### src/rtl/ws2812_multi_timing_apb.sv
// APB-controlled WS2812/SK6812 chain driver with indexed colour RAM, queued re-send and output invert.
// Define WS2812_BRIGHTNESS_EN to add a global brightness register applied to each pixel at load time.
module ws2812_multi_timing_apb #(
  parameter int LED_COUNT       = 8,
  parameter int BITS_PER_LED    = 24,
  parameter int CLOCK_FREQUENCY = 38000000,
  parameter int T0H_NS          = 350,
  parameter int T1H_NS          = 700,
  parameter int BIT_NS          = 1250,
  parameter int RESET_US        = 80
) (
  input  logic        clk_i,
  input  logic        resetn_i,
  output logic        led_ctl_o,
  output logic        int_o,
  input  logic        apb_psel_i,
  input  logic        apb_penable_i,
  input  logic        apb_pwrite_i,
  input  logic [5:0]  apb_paddr_i,
  input  logic [31:0] apb_pwdata_i,
  output logic [31:0] apb_prdata_o,
  output logic        apb_pready_o,
  output logic        apb_pslverr_o
);

  localparam int T0H_CYC   = (CLOCK_FREQUENCY / 1000) * T0H_NS / 1000000;
  localparam int T1H_CYC   = (CLOCK_FREQUENCY / 1000) * T1H_NS / 1000000;
  localparam int BIT_CYC   = (CLOCK_FREQUENCY / 1000) * BIT_NS / 1000000;
  localparam int RESET_CYC = (CLOCK_FREQUENCY / 1000000) * RESET_US;

  localparam int AW      = (LED_COUNT > 1) ? $clog2(LED_COUNT) : 1;
  localparam int DEPTH   = 1 << AW;
  localparam int MAX_CYC = (RESET_CYC > BIT_CYC) ? RESET_CYC : BIT_CYC;
  localparam int CW      = $clog2(MAX_CYC + 1);
`ifdef WS2812_BRIGHTNESS_EN
  localparam int LOAD_CYC = 2;
`else
  localparam int LOAD_CYC = 1;
`endif

  localparam logic [AW-1:0] LAST_PIXEL   = AW'(LED_COUNT - 1);
  localparam logic [31:0]   LED_LIMIT    = LED_COUNT;
  localparam logic [CW-1:0] T0H_LAST     = CW'(T0H_CYC - 1);
  localparam logic [CW-1:0] T1H_LAST     = CW'(T1H_CYC - 1);
  localparam logic [CW-1:0] BIT_LAST     = CW'(BIT_CYC - 1);
  localparam logic [CW-1:0] BIT_LAST_PIX = CW'(BIT_CYC - 1 - LOAD_CYC);
  localparam logic [CW-1:0] GAP_LAST     = CW'(RESET_CYC - 1);

  localparam logic [2:0] TX_IDLE  = 3'd0;
  localparam logic [2:0] TX_LOAD  = 3'd1;
`ifdef WS2812_BRIGHTNESS_EN
  localparam logic [2:0] TX_SCALE = 3'd2;
`endif
  localparam logic [2:0] TX_HIGH  = 3'd3;
  localparam logic [2:0] TX_LOW   = 3'd4;
  localparam logic [2:0] TX_GAP   = 3'd5;

  localparam logic [1:0] BUS_IDLE    = 2'd0;
  localparam logic [1:0] BUS_RESP    = 2'd1;
  localparam logic [1:0] BUS_RECOVER = 2'd2;

  if ((BITS_PER_LED != 24 && BITS_PER_LED != 32) || LED_COUNT < 1 || LED_COUNT > 256) begin : g_param_check
    $error("ws2812_multi_timing_apb: BITS_PER_LED must be 24 or 32 and LED_COUNT 1..256");
  end

  logic [BITS_PER_LED-1:0] colour [DEPTH];

  logic [1:0]              bus_state;
  logic                    auto_send;
  logic                    int_enable;
  logic                    invert;
  logic [AW-1:0]           index;
  logic                    pending;
  logic                    sending;
  logic [2:0]              tx_state;
  logic [AW-1:0]           pixel;
  logic [BITS_PER_LED-1:0] shift;
  logic [5:0]              bits_left;
  logic [CW-1:0]           cnt;

  logic                    access;
  logic [31:0]             rdata_next;
  logic                    err_next;
  logic                    set_pending;
  logic                    ram_we;
  logic                    index_step;
  logic                    index_load;
  logic                    ctrl_we;

`ifdef WS2812_BRIGHTNESS_EN
  logic [7:0] brightness;
  logic       bright_we;

  // Each byte becomes (byte * (level + 1)) >> 8, so 0xFF is transparent.
  function automatic logic [BITS_PER_LED-1:0] scale(input logic [BITS_PER_LED-1:0] px,
                                                    input logic [7:0] level);
    logic [BITS_PER_LED-1:0] res;
    logic [15:0]             prod;
    res = '0;
    for (int i = 0; i < BITS_PER_LED / 8; i++) begin
      prod = 16'(px[i*8 +: 8]) * (16'(level) + 16'd1);
      res[i*8 +: 8] = prod[15:8];
    end
    return res;
  endfunction
`endif

  assign access        = apb_psel_i & apb_penable_i & (bus_state == BUS_IDLE);
  assign led_ctl_o     = (tx_state == TX_HIGH) ^ invert;

  always_comb begin
    rdata_next  = '0;
    err_next    = 1'b0;
    set_pending = 1'b0;
    ram_we      = 1'b0;
    index_step  = 1'b0;
    index_load  = 1'b0;
    ctrl_we     = 1'b0;
`ifdef WS2812_BRIGHTNESS_EN
    bright_we   = 1'b0;
`endif
    if (access) begin
      case (apb_paddr_i)
        6'h00: begin
          if (apb_pwrite_i) err_next = 1'b1;
          else              rdata_next = {30'd0, pending, sending};
        end
        6'h04: begin
          if (apb_pwrite_i) begin
            ctrl_we     = 1'b1;
            set_pending = apb_pwdata_i[1];
          end else begin
            rdata_next = {28'd0, invert, int_enable, 1'b0, auto_send};
          end
        end
        6'h08: begin
          if (apb_pwrite_i) begin
            if (apb_pwdata_i < LED_LIMIT) index_load = 1'b1;
            else                          err_next   = 1'b1;
          end else begin
            rdata_next = 32'(index);
          end
        end
        6'h0C: begin
          index_step = 1'b1;
          if (apb_pwrite_i) begin
            ram_we      = 1'b1;
            set_pending = auto_send;
          end else begin
            rdata_next = 32'(colour[index]);
          end
        end
`ifdef WS2812_BRIGHTNESS_EN
        6'h10: begin
          if (apb_pwrite_i) bright_we  = 1'b1;
          else              rdata_next = {24'd0, brightness};
        end
`endif
        default: err_next = 1'b1;
      endcase
    end
  end

  // Bus handshake: accept, one response cycle, one recovery cycle.
  always_ff @(posedge clk_i) begin
    if (!resetn_i) begin
      bus_state     <= BUS_IDLE;
      apb_prdata_o  <= '0;
      apb_pready_o  <= 1'b0;
      apb_pslverr_o <= 1'b0;
      auto_send     <= 1'b1;
      int_enable    <= 1'b0;
      invert        <= 1'b0;
      index         <= '0;
`ifdef WS2812_BRIGHTNESS_EN
      brightness    <= 8'hFF;
`endif
    end else begin
      case (bus_state)
        BUS_IDLE: begin
          if (access) begin
            bus_state     <= BUS_RESP;
            apb_pready_o  <= 1'b1;
            apb_prdata_o  <= rdata_next;
            apb_pslverr_o <= err_next;
          end
        end
        BUS_RESP: begin
          bus_state     <= BUS_RECOVER;
          apb_pready_o  <= 1'b0;
          apb_prdata_o  <= '0;
          apb_pslverr_o <= 1'b0;
        end
        default: bus_state <= BUS_IDLE;
      endcase

      if (ctrl_we) begin
        auto_send  <= apb_pwdata_i[0];
        int_enable <= apb_pwdata_i[2];
        invert     <= apb_pwdata_i[3];
      end

      if (index_load)      index <= apb_pwdata_i[AW-1:0];
      else if (index_step) index <= (index == LAST_PIXEL) ? '0 : index + 1'b1;

`ifdef WS2812_BRIGHTNESS_EN
      if (bright_we) brightness <= apb_pwdata_i[7:0];
`endif
    end
  end

  always_ff @(posedge clk_i) begin
    if (resetn_i && ram_we) colour[index] <= apb_pwdata_i[BITS_PER_LED-1:0];
  end

  // One counter spans a whole bit; the last bit of a pixel ends early so LOAD fits inside BIT_CYC.
  always_ff @(posedge clk_i) begin
    if (!resetn_i) begin
      tx_state  <= TX_IDLE;
      pending   <= 1'b0;
      sending   <= 1'b0;
      int_o     <= 1'b0;
      pixel     <= '0;
      shift     <= '0;
      bits_left <= '0;
      cnt       <= '0;
    end else begin
      int_o <= 1'b0;
      case (tx_state)
        TX_IDLE: begin
          if (pending) begin
            tx_state <= TX_LOAD;
            sending  <= 1'b1;
            pixel    <= '0;
          end
        end
        TX_LOAD: begin
          shift     <= colour[pixel];
          bits_left <= 6'(BITS_PER_LED);
          cnt       <= '0;
`ifdef WS2812_BRIGHTNESS_EN
          tx_state  <= TX_SCALE;
`else
          tx_state  <= TX_HIGH;
`endif
        end
`ifdef WS2812_BRIGHTNESS_EN
        TX_SCALE: begin
          shift    <= scale(shift, brightness);
          tx_state <= TX_HIGH;
        end
`endif
        TX_HIGH: begin
          cnt <= cnt + 1'b1;
          if (cnt == (shift[BITS_PER_LED-1] ? T1H_LAST : T0H_LAST)) tx_state <= TX_LOW;
        end
        TX_LOW: begin
          cnt <= cnt + 1'b1;
          if (bits_left != 6'd1) begin
            if (cnt == BIT_LAST) begin
              cnt       <= '0;
              shift     <= shift << 1;
              bits_left <= bits_left - 1'b1;
              tx_state  <= TX_HIGH;
            end
          end else if (pixel != LAST_PIXEL) begin
            if (cnt == BIT_LAST_PIX) begin
              pixel    <= pixel + 1'b1;
              tx_state <= TX_LOAD;
            end
          end else if (cnt == BIT_LAST) begin
            cnt      <= '0;
            tx_state <= TX_GAP;
          end
        end
        TX_GAP: begin
          cnt <= cnt + 1'b1;
          if (cnt == GAP_LAST) begin
            tx_state <= TX_IDLE;
            sending  <= 1'b0;
            int_o    <= int_enable;
          end
        end
        default: tx_state <= TX_IDLE;
      endcase

      // A request coinciding with frame start is covered by that frame's later snapshot.
      if (tx_state == TX_IDLE && pending) pending <= 1'b0;
      else if (set_pending)               pending <= 1'b1;
    end
  end

endmodule

### config.mk
export PLATFORM = ihp-sg13g2
export DESIGN_NAME = ws2812_multi_timing_apb
export DESIGN_NICKNAME = d
export VERILOG_FILES = /design/src/rtl/ws2812_multi_timing_apb.sv
export SDC_FILE = /design/constraint.sdc
export NUM_CORES = 1
export LEC_CHECK = 0
export BUFFER_PORTS_ARGS = -buffer_cell sg13g2_buf_2
export CORE_MARGIN = 20
export CORE_UTILIZATION = 40
export CTS_CLUSTER_DIAMETER = 40
export CTS_CLUSTER_SIZE = 6
export DETAILED_ROUTE_END_ITERATION = 8
export HOLD_SLACK_MARGIN = 0.02
export PLACE_DENSITY = 0.64
export SETUP_SLACK_MARGIN = 0.15
export SYNTH_ARGS = -nofsm -noshare
export SYNTH_HDL_FRONTEND = slang
export SYNTH_SLANG_ARGS = --single-unit
### constraint.sdc
create_clock -name clk_i -period 1.8 [get_ports clk_i]
set_input_delay 0.09 -clock clk_i [delete_from_list [all_inputs] [get_ports clk_i]]
set_output_delay 0.09 -clock clk_i [all_outputs]
set_load 0.1 [all_outputs]
==> results of run 1 <==
timing repair:
action,in CTS,in global routing
endpoints found under the hold margin,56,0
setup buffers,0,14
setup endpoints to repair,0,130
hold buffers,17,0
gates resized for setup,0,16
flip-flops by register name, indices dropped and copies added (netlist names), named ones only:
signal,cells
auto_send,1
cnt,12
pending,1
apb_pslverr_o,1
tx_state,3
invert,1
shift,24
bits_left,6
index,3
int_enable,1
bus_state,2
int_o,1
sending,1
apb_prdata_o,24
colour,192
apb_pready_o,1
pixel,3
layout make-up:
type,instances,share of cell area [%]
clock inverter,38,0.756
clock buffer,110,13.4
tie,291,6.02
inverter,16,0.248
multi-input combinational,726,32.9
sequential,283,39.5
timing repair buffer,254,7.16
critical path, stage by stage (launching register included):
cell	delay, ps
dfrbpq_1	190
nand3b_1	200
nor2_2	120
and3_2	200
and2_1	140
nand4_1	190
buf_1	150
buf_4	130
mux2_1	150
through the flow:
| step | util, % | setup WS (ps) | cells | total power (uW) |
|---|---|---|---|---|
| after floorplan | - | 491 | 1448 | 9270 |
| after global placement | 45.3 | 173 | 1539 | 9420 |
| after detailed placement | 45.3 | 164 | 1539 | 9420 |
| after CTS | 53.3 | 171 | 1704 | 20800 |
| after global routing | 53.6 | 108 | 1718 | 21200 |
| final | 53.6 | 217 | 1718 | 20700 |
logic make-up (layout without fill, tap and decap cells):
family                    after synthesis  after routing  synth area share, %
muxes                                 316            316                 28.6
DFF                                   283            283                 51.8
xor gates and xnor gates               21             21                 1.14
other                                   2            291               0.0542
and+or+nand+nor                       277            277                 9.26
buffers and inverters                 148            418                 5.18
AOI/OAI and AO/OA                     112            112                 4.03
placed cells by master (no fill, tap or decap), types with 9 or more instances in the layout:
master and count:
a21oi_1 20, a22oi_1 24, buf_1 105, buf_16 96, buf_2 102, buf_4 18, buf_8 26, dfrbpq_1 283
dlygate4sd3_1 17, inv_1 32, inv_2 17, mux2_1 220, mux4_1 96, nand2_1 73, nand2b_1 33, nand3_1 38
nand4_1 12, nor2_1 48, nor2b_1 11, nor4_1 9, o21ai_1 63, tiehi 283, xnor2_1 12, xor2_1 9
power breakdown:
part | internal [uW] | total (uW) | switching [uW]
clock | 8380 | 11300 | 2950
sequential | 8640 | 8700 | 59.2
combinational | 246 | 711 | 464
total | 17300 | 20700 | 3480
layer usage:
layer / routed length (um) / vias up
Metal1: - / 5295
Metal2: 28000 / 4623
Metal3: 24200 / 129
Metal4: 456 / 8
Metal5: 40 / -
path summary, 6_finish.rpt:
path	start	slack [ps]	end	cells after the start
setup / recovery	bus_state[0]	220	colour[5][3]	8
setup reg to reg	bus_state[0]	220	colour[5][3]	8
hold / removal	apb_pwdata_i[3]	40	invert	4
hold reg to reg	shift[13]	280	shift[13]	2
==> metrics.md, run 1 <==
| Metric | Value |
|---|---|
| Starting DRC count in detailed routing | `397` |
| First-pass GRT wire length | `79,800 um` |
| Fin. Hold Viols | `0` |
| Antenna diodes | `0` |
| Area of the multi-input gates | `0.0115 mm^2` |
| Max-capacitance violation count | `0` |
| Gpl congestion | `0.501` |
| Clock transition at the registers of the reported paths | `20 ps` |
| Power per cell area | `592 mW/mm^2` |
| Leakage | `2.18 uW` |
| WP data required | `2080 ps` |
| Clk root buf | `buf_8` |
| Pin count of the biggest net entering global routing | `17` |
| Hold Crit Class | `input pin to register` |
| Least-Margin Pin Slew | `370 ps` |
| Max Fanout on Critical Path | `8` |
| Worst Path Class, Setup | `register to register` |
| Failing checks | `max-fanout violations` |
| Final setup vio count | `0` |
| Vias in the first global route | `10,760` |
| Max-fanout violation count | `1` |
| Avg Inst Size Synth | `23.1 um^2` |
| CP endpoint kind | `register` |
| Relative slew slack | `85.2%` |
| Initial antenna violation count | `0` |
| # DRC | `0` |
| Cells after Synth | `1,159` |
| Layout Area Growth over Synthesis | `30.9%` |
| Clk buf depth | `3` |
| DR WL/cell | `30.7 um` |
| Via count | `10,055` |
| Final instance area | `0.0351 mm^2` |
| Status | `complete, but fails checks` |
| Hold Slack | `36.4 ps` |
| Boundary pin count | `79` |
| Die Ht | `299 um` |
| Synth top area share | `51.8%` |
| CTS tree | `done` |
| Dominant cells by area after synthesis | `dfrbpq_1 (52%), mux2_1 (15%), mux4_1 (14%)` |
| Critical path arrival | `1860 ps` |
| Post-Syn Area | `0.0268 mm^2` |
| Grt Metal4 use | `0.0240%` |
| Grt total ovfl | `0` |
| Placement Cell Area | `0.0296 mm^2` |
| Sequential area share after synthesis | `51.8%` |
| Setup TNS | `0 ps` |
| Commonest cells in the netlist | `dfrbpq_1 (283), mux2_1 (220), mux4_1 (96), buf_1 (76), nand2_1 (73)` |
| Total global-route track usage | `7.69%` |
| Port bufs | `70` |
| Routed WL | `52,700 um` |
| Unrepaired setup endpoints after global routing | `true` |
| #FFs+latches synth | `283` |
| Pins Over Slew Limit | `0` |
| Core ar. | `0.0654 mm^2` |
| Maximum vdd ir drop | `13,000 uV` |
| Die width | `299 um` |
| Count of different cell masters after synthesis | `37` |
| Starting Density | `40.9%` |
| Full die area | `0.0892 mm^2` |
| FP Rows | `67` |
| Grt Metal2 use | `18.3%` |
| CP Launch Type | `register` |
| Worst Clk Skew | `11.6 ps` |
| CTS buffer count | `86` |
| # fillers | `3,338` |
| Most frequent cell after synthesis | `dfrbpq_1` |
| Num tapcells | `0` |
| Grt peak-use layer | `Metal2` |
| Register area | `0.0139 mm^2` |
| Hpwl dp | `38,700 um` |
| Tmin final | `1580 ps` |
| Top FF cell, synth | `dfrbpq_1` |
| Fmax | `632 MHz` |
| Metal3 usage | `13.0%` |
| Nets | `1,701` |
| Cell taking the most area after synthesis | `dfrbpq_1` |
| Post-route clock period utilization | `88.0%` |
| Syn. warnings | `1` |
| Clock sinks | `283` |
| Via density | `5.85` |
| Drt pass-1 iters | `4` |
| Worst-skew pair later-pin latency | `400 ps` |
| H-tree levels | `4` |
| ANT nets after route | `0` |
| Share of layout cells above drive strength 1 | `16.2%` |
No activity file was read; power rests on OpenSTA's default activity.
==> inputs of run 2 (changes only) <==
- CTS_BUF_LIST: unset -> sg13g2_buf_4 sg13g2_buf_8
==> metrics.md, run 2 (synthesized netlist as in run 1, its figures left out) <==
| Metric | Value |
|---|---|
| PnR worst setup slack | `225 ps (was 217 ps)` |
| First-pass GRT wire length | `79,200 um (was 79,800 um)` |
| Logic gate share of total power | `4.3% (was 3.4%)` |
| Flop-to-flop setup slack | `220 ps (about the same)` |
| H-tree levels | `4 (unchanged)` |
| Grt total ovfl | `0 (unchanged)` |
| Biggest regs | `colour (192), apb_prdata_o (24), shift (24) (unchanged)` |
| Num tapcells | `0 (unchanged)` |
| Max-capacitance violation count | `0 (unchanged)` |
| Critical path arrival | `1790 ps (was 1860 ps)` |
| Instance count on the critical path | `8 (unchanged)` |
| Worst Path Class, Setup | `register to register (unchanged)` |
| Pins Over Slew Limit | `0 (unchanged)` |
| Sequential Power Share | `53.5% (was 42.0%)` |
| Final setup vio count | `0 (unchanged)` |
| Via count | `10,000 (was 10,055)` |
| CP Launch Type | `register (unchanged)` |
| Total global-route track usage | `7.63% (was 7.69%)` |
| Setup TNS | `0 ps (unchanged)` |
| Worst Hold Depth | `3 (was 4)` |
| Final instance area | `0.0328 mm^2 (was 0.0351 mm^2)` |
| Status | `complete, but fails checks (unchanged)` |
| Worst-skew pair later-pin latency | `340 ps (was 400 ps)` |
| Power share of the clock group | `42.2% (was 54.6%)` |
| Pin count of the biggest net entering global routing | `17 (unchanged)` |
| ANT nets after route | `0 (unchanged)` |
| Layout Area Growth over Synthesis | `22.7% (was 30.9%)` |
| Placement Cell Area | `0.0296 mm^2 (unchanged)` |
| DR WL/cell | `30.4 um (was 30.7 um)` |
| Clk buf depth | `3 (unchanged)` |
| Full die area | `0.0892 mm^2 (unchanged)` |
| Top delay family on crit path | `simple AND/OR/NAND/NOR gates (unchanged)` |
| Failing checks | `max-fanout violations (unchanged)` |
| Post-route clock period utilization | `87.5% (was 88.0%)` |
| Maximum single-stage delay on the critical path | `200 ps (about the same)` |
| Overall power | `16,200 uW (was 20,700 uW)` |
| Internal | `13,400 uW (was 17,300 uW)` |
| Metal4 WL | `708 um (was 456 um)` |
| Vias in the first global route | `10,737 (was 10,760)` |
| CP endpoint kind | `register (unchanged)` |
| Slowest-stage cell, CP | `nand3b_1 (unchanged)` |
| Clock transition at the registers of the reported paths | `30 ps (was 20 ps)` |
| Routed WL | `52,000 um (was 52,700 um)` |
| Top Layer Used | `Metal5 (unchanged)` |
| Via density | `5.84 (was 5.85)` |
| Most frequent cells in the layout | `dfrbpq_1 (283), tiehi (283), mux2_1 (220) (unchanged)` |
| Die width | `299 um (unchanged)` |
| # DRC | `0 (unchanged)` |
| Clock sinks | `283 (unchanged)` |
| Starting DRC count in detailed routing | `460 (was 397)` |
| Hold Crit Class | `input pin to register (unchanged)` |
| Maximum vdd ir drop | `5630 uV (was 13,000 uV)` |
| Unrepaired setup endpoints after global routing | `true (unchanged)` |
| Boundary pin count | `79 (unchanged)` |
| Power per cell area | `494 mW/mm^2 (was 592 mW/mm^2)` |
| FP Rows | `67 (unchanged)` |
| Leakage | `2.25 uW (was 2.18 uW)` |
| WP data required | `2010 ps (was 2080 ps)` |
| Clk root buf | `buf_8 (unchanged)` |
| Share of layout cells above drive strength 1 | `16.4% (was 16.2%)` |
| Worst Path Buf+Inv | `2 (unchanged)` |
| Hpwl dp | `38,700 um (unchanged)` |
| Critical path cell sequence | `nand3b_1, nor2_2, and3_2, and2_2, nand4_1, buf_1, buf_4, mux2_1 (was nand3b_1, nor2_2, and3_2, and2_1, nand4_1, buf_1, buf_4, mux2_1)` |
| Psw | `2810 uW (was 3480 uW)` |
| CTS tree | `done (unchanged)` |
| Gpl congestion | `0.501 (unchanged)` |
| Core ar. | `0.0654 mm^2 (unchanged)` |
| Drt pass-1 iters | `4 (unchanged)` |
| Reg with most FFs | `colour (unchanged)` |
| Worst Clk Skew | `13.9 ps (was 11.6 ps)` |
| Max-fanout violation count | `1 (unchanged)` |
| Die Ht | `299 um (unchanged)` |
| Least-Margin Pin Slew | `398 ps (was 370 ps)` |
| CTS buffer count | `86 (unchanged)` |
| Tmin final | `1580 ps (about the same)` |
| Routed wl Metal3 | `24,000 um (was 24,200 um)` |
| Port bufs | `70 (unchanged)` |
| Starting Density | `40.9% (unchanged)` |
| Setup WS pre-CTS | `164 ps (unchanged)` |
| Switching power share of the total | `17.3% (was 16.8%)` |
| Max reg flops | `192 (unchanged)` |
| Initial antenna violation count | `0 (unchanged)` |
| Fin. Hold Viols | `0 (unchanged)` |
| Antenna diodes | `0 (unchanged)` |
| Worst Reg2Reg Path Length in Cells | `8 (unchanged)` |
| Max Fanout on Critical Path | `8 (unchanged)` |
| Fmax | `635 MHz (was 632 MHz)` |
| WL Metal2 | `27,300 um (was 28,000 um)` |
| Relative slew slack | `84.1% (was 85.2%)` |
| Nets | `1,695 (was 1,701)` |
run 2: cell count changes in the layout (fill, tap and decap cells not counted):
cell | previous run | this run
buf_2 | 102 | 104
and2_2 | 0 | 1
buf_16 | 96 | 0
nor2b_2 | 1 | 2
and2_1 | 8 | 7
nor2b_1 | 11 | 10
buf_1 | 105 | 108
buf_8 | 26 | 123
dlygate4sd3_1 | 17 | 8
buf_4 | 18 | 15
run 2: tightest hold or removal path: stages:
cell    delay (ps)
buf_2           80
mux2_1         120
and2_1          80
run 2: path summary, 6_finish.rpt:
path | startpoint | end
worst max-delay path | bus_state[0] | colour[5][17]
worst min-delay path | apb_pwdata_i[1] | index[1]
worst max register to register | bus_state[0] | colour[5][17]
worst min register to register | shift[13] | shift[13]
run 2: layout make-up:
class	instances	area, um^2
repair buffers	248	2380
clock inverters	38	265
tie cells	291	2110
inverters	16	87.1
flip-flops and latches	283	13900
fillers	3544	32600
clock buffers	110	2590
multi-input cells	726	11500
run 2: routing by layer:
layer   track usage [%]  vias up
Metal5                0        -
Metal2             18.0     4579
Metal1                -     5287
Metal3             12.9      131
Metal4           0.0575        3
run 2: through the flow:
step / util (%) / hold slack [ps] / cells
finish: 50.2 / 67.7 / 1712
global route: 50.2 / 43.5 / 1712
detailed placement: 45.3 / 270 / 1539
floorplan: - / 258 / 1448
global placement: 45.3 / 263 / 1539
CTS: 49.9 / 51.4 / 1695
run 2: what timing repair did:
item	in CTS	in global routing
endpoints found under the hold margin	9	0
setup endpoints to repair	0	171
resized for setup	0	20
hold buffers	8	0
setup buffers	0	17
run 2: power groups by stage:
stage | Combinational (uW) | Sequential [uW] | Clock [uW]
final | 698 | 8690 | 6850
after global routing | 776 | 8690 | 7210
after detailed placement | 660 | 8760 | 0
after floorplan | 526 | 8740 | 0
after global placement | 656 | 8760 | 0
after CTS | 672 | 8690 | 6890
==> inputs of run 3 (changes only) <==
- RECOVER_POWER: unset -> 25
==> metrics.md, run 3 (synthesized netlist as in run 1, its figures left out) <==
| Metric | Value |
|---|---|
| Num tapcells | `0 (unchanged)` |
| WL Metal2 | `27,400 um (was 27,300 um)` |
| Power per cell area | `495 mW/mm^2 (was 494 mW/mm^2)` |
| Worst setup path start | `bus_state[0] (unchanged)` |
| # DRC | `0 (unchanged)` |
| Biggest regs | `colour (192), apb_prdata_o (24), shift (24) (unchanged)` |
| CTS buffer count | `86 (unchanged)` |
| Final setup vio count | `0 (unchanged)` |
| Via count | `9,962 (was 10,000)` |
| Hold_sp | `apb_pwdata_i[1] (unchanged)` |
| Grt total ovfl | `0 (unchanged)` |
| Worst-skew pair later-pin latency | `340 ps (about the same)` |
| Metal4 WL | `586 um (was 708 um)` |
| CP endpoint kind | `register (unchanged)` |
| WP data required | `2020 ps (was 2010 ps)` |
| Layout Area Growth over Synthesis | `22.3% (was 22.7%)` |
| Worst Clk Skew | `14.8 ps (was 13.9 ps)` |
| FP Rows | `67 (unchanged)` |
| Routed wl Metal3 | `24,000 um (about the same)` |
| DR WL/cell | `30.4 um (about the same)` |
| Unrepaired setup endpoints after global routing | `true (unchanged)` |
| Clk root buf | `buf_8 (unchanged)` |
| Setup TNS | `0 ps (unchanged)` |
| Share of layout cells above drive strength 1 | `14.1% (was 16.4%)` |
| Max reg flops | `192 (unchanged)` |
| Routed WL | `52,000 um (about the same)` |
| First-pass GRT wire length | `79,200 um (unchanged)` |
| Full die area | `0.0892 mm^2 (unchanged)` |
| Status | `complete, but fails checks (unchanged)` |
| Pin count of the biggest net entering global routing | `17 (unchanged)` |
| ANT nets after route | `0 (unchanged)` |
| Flop-to-flop setup slack | `160 ps (was 220 ps)` |
| CTS tree | `done (unchanged)` |
| Post-route clock period utilization | `91.2% (was 87.5%)` |
| Pins Over Slew Limit | `0 (unchanged)` |
| Nets | `1,695 (unchanged)` |
| Die width | `299 um (unchanged)` |
| Initial antenna violation count | `0 (unchanged)` |
| CP Launch Type | `register (unchanged)` |
| Drt pass-1 iters | `4 (unchanged)` |
| Gpl congestion | `0.501 (unchanged)` |
| Core ar. | `0.0654 mm^2 (unchanged)` |
| Reg with most FFs | `colour (unchanged)` |
| Hold Slack | `66.7 ps (was 67.7 ps)` |
| Antenna diodes | `0 (unchanged)` |
| Clock transition at the registers of the reported paths | `30 ps (about the same)` |
| Leakage | `2.25 uW (about the same)` |
| Critical path arrival | `1860 ps (was 1790 ps)` |
| Clock sinks | `283 (unchanged)` |
| Least-Margin Pin Slew | `436 ps (was 398 ps)` |
| Hpwl dp | `38,700 um (unchanged)` |
| Relative slew slack | `82.6% (was 84.1%)` |
| Starting Density | `40.9% (unchanged)` |
| Max-capacitance violation count | `0 (unchanged)` |
| Vias in the first global route | `10,737 (unchanged)` |
| Failing checks | `max-fanout violations (unchanged)` |
| Worst Path Class, Setup | `register to register (unchanged)` |
| Port bufs | `70 (unchanged)` |
| Maximum vdd ir drop | `5230 uV (was 5630 uV)` |
| Max-fanout violation count | `1 (unchanged)` |
| Max Fanout on Critical Path | `7 (was 8)` |
| Starting DRC count in detailed routing | `491 (was 460)` |
| Via density | `5.82 (was 5.84)` |
| Total global-route track usage | `7.63% (unchanged)` |
| Worst r2r src | `bus_state[0] (unchanged)` |
| Boundary pin count | `79 (unchanged)` |
| Die Ht | `299 um (unchanged)` |
| H-tree levels | `4 (unchanged)` |
| Tmin final | `1640 ps (was 1580 ps)` |
| Most frequent cells in the layout | `dfrbpq_1 (283), tiehi (283), mux2_1 (220) (unchanged)` |
| Hold Crit Class | `input pin to register (unchanged)` |
| Fin. Hold Viols | `0 (unchanged)` |
| Fmax | `609 MHz (was 635 MHz)` |
| Clk buf depth | `3 (unchanged)` |
==> run 3: final timing paths <==
check,endpoint,cells past startpoint
setup / recovery,colour[0][13],8
hold reg to reg,shift[13],2
hold / removal,index[1],3
setup reg to reg,colour[0][13],8
==> run 3: area by class of cell <==
class | instances | area (um^2)
Clock buffer | 110 | 2590
Clock inverter | 38 | 265
Fill cell | 3553 | 32600
Inverter | 16 | 87.1
Multi-Input combinational cell | 726 | 11500
Sequential cell | 283 | 13900
Tie cell | 291 | 2110
Timing Repair Buffer | 248 | 2320
==> run 3: what timing repair did <==
item / in CTS / in global routing
hold endpoints to repair: 9 / 0
setup endpoints to repair: 0 / 171
hold buffers: 8 / 0
gates resized for setup: 0 / 20
setup buffers: 0 / 17
==> run 3: stage by stage <==
stage / worst slack (ps) / instances / instance area (um^2) / util, % / power (uW)
after floorplan: 491 / 1448 / 28900 / - / 9270
after global placement: 173 / 1539 / 29600 / 45.3 / 9420
after detailed placement: 164 / 1539 / 29600 / 45.3 / 9420
after CTS: 169 / 1695 / 32600 / 49.9 / 16200
after global routing: 62.1 / 1712 / 32800 / 50.1 / 16700
final: 158 / 1712 / 32800 / 50.1 / 16200
==> run 3: worst max-delay path, cell delays in order, from the launching register on <==
cell and delay (ps):
dfrbpq_1 190, nand3b_1 190, nor2_1 170, and3_2 220
nand2b_2 100, nor2b_1 140, buf_2 150, buf_2 170
mux2_1 190
==> run 3: report_power, final <==
group	internal, uW	switching, uW
clock	4560	2280
sequential	8630	56.7
combinational	227	460
==> run 3: routing by layer <==
layer | share of wire, % | vias to the layer above | GRT usage [%]
Metal4 | 1.1 | 6 | 0.0575
Metal3 | 46 | 103 | 12.9
Metal5 | 0.065 | - | 0
Metal2 | 53 | 4565 | 18.0
Metal1 | - | 5288 | -
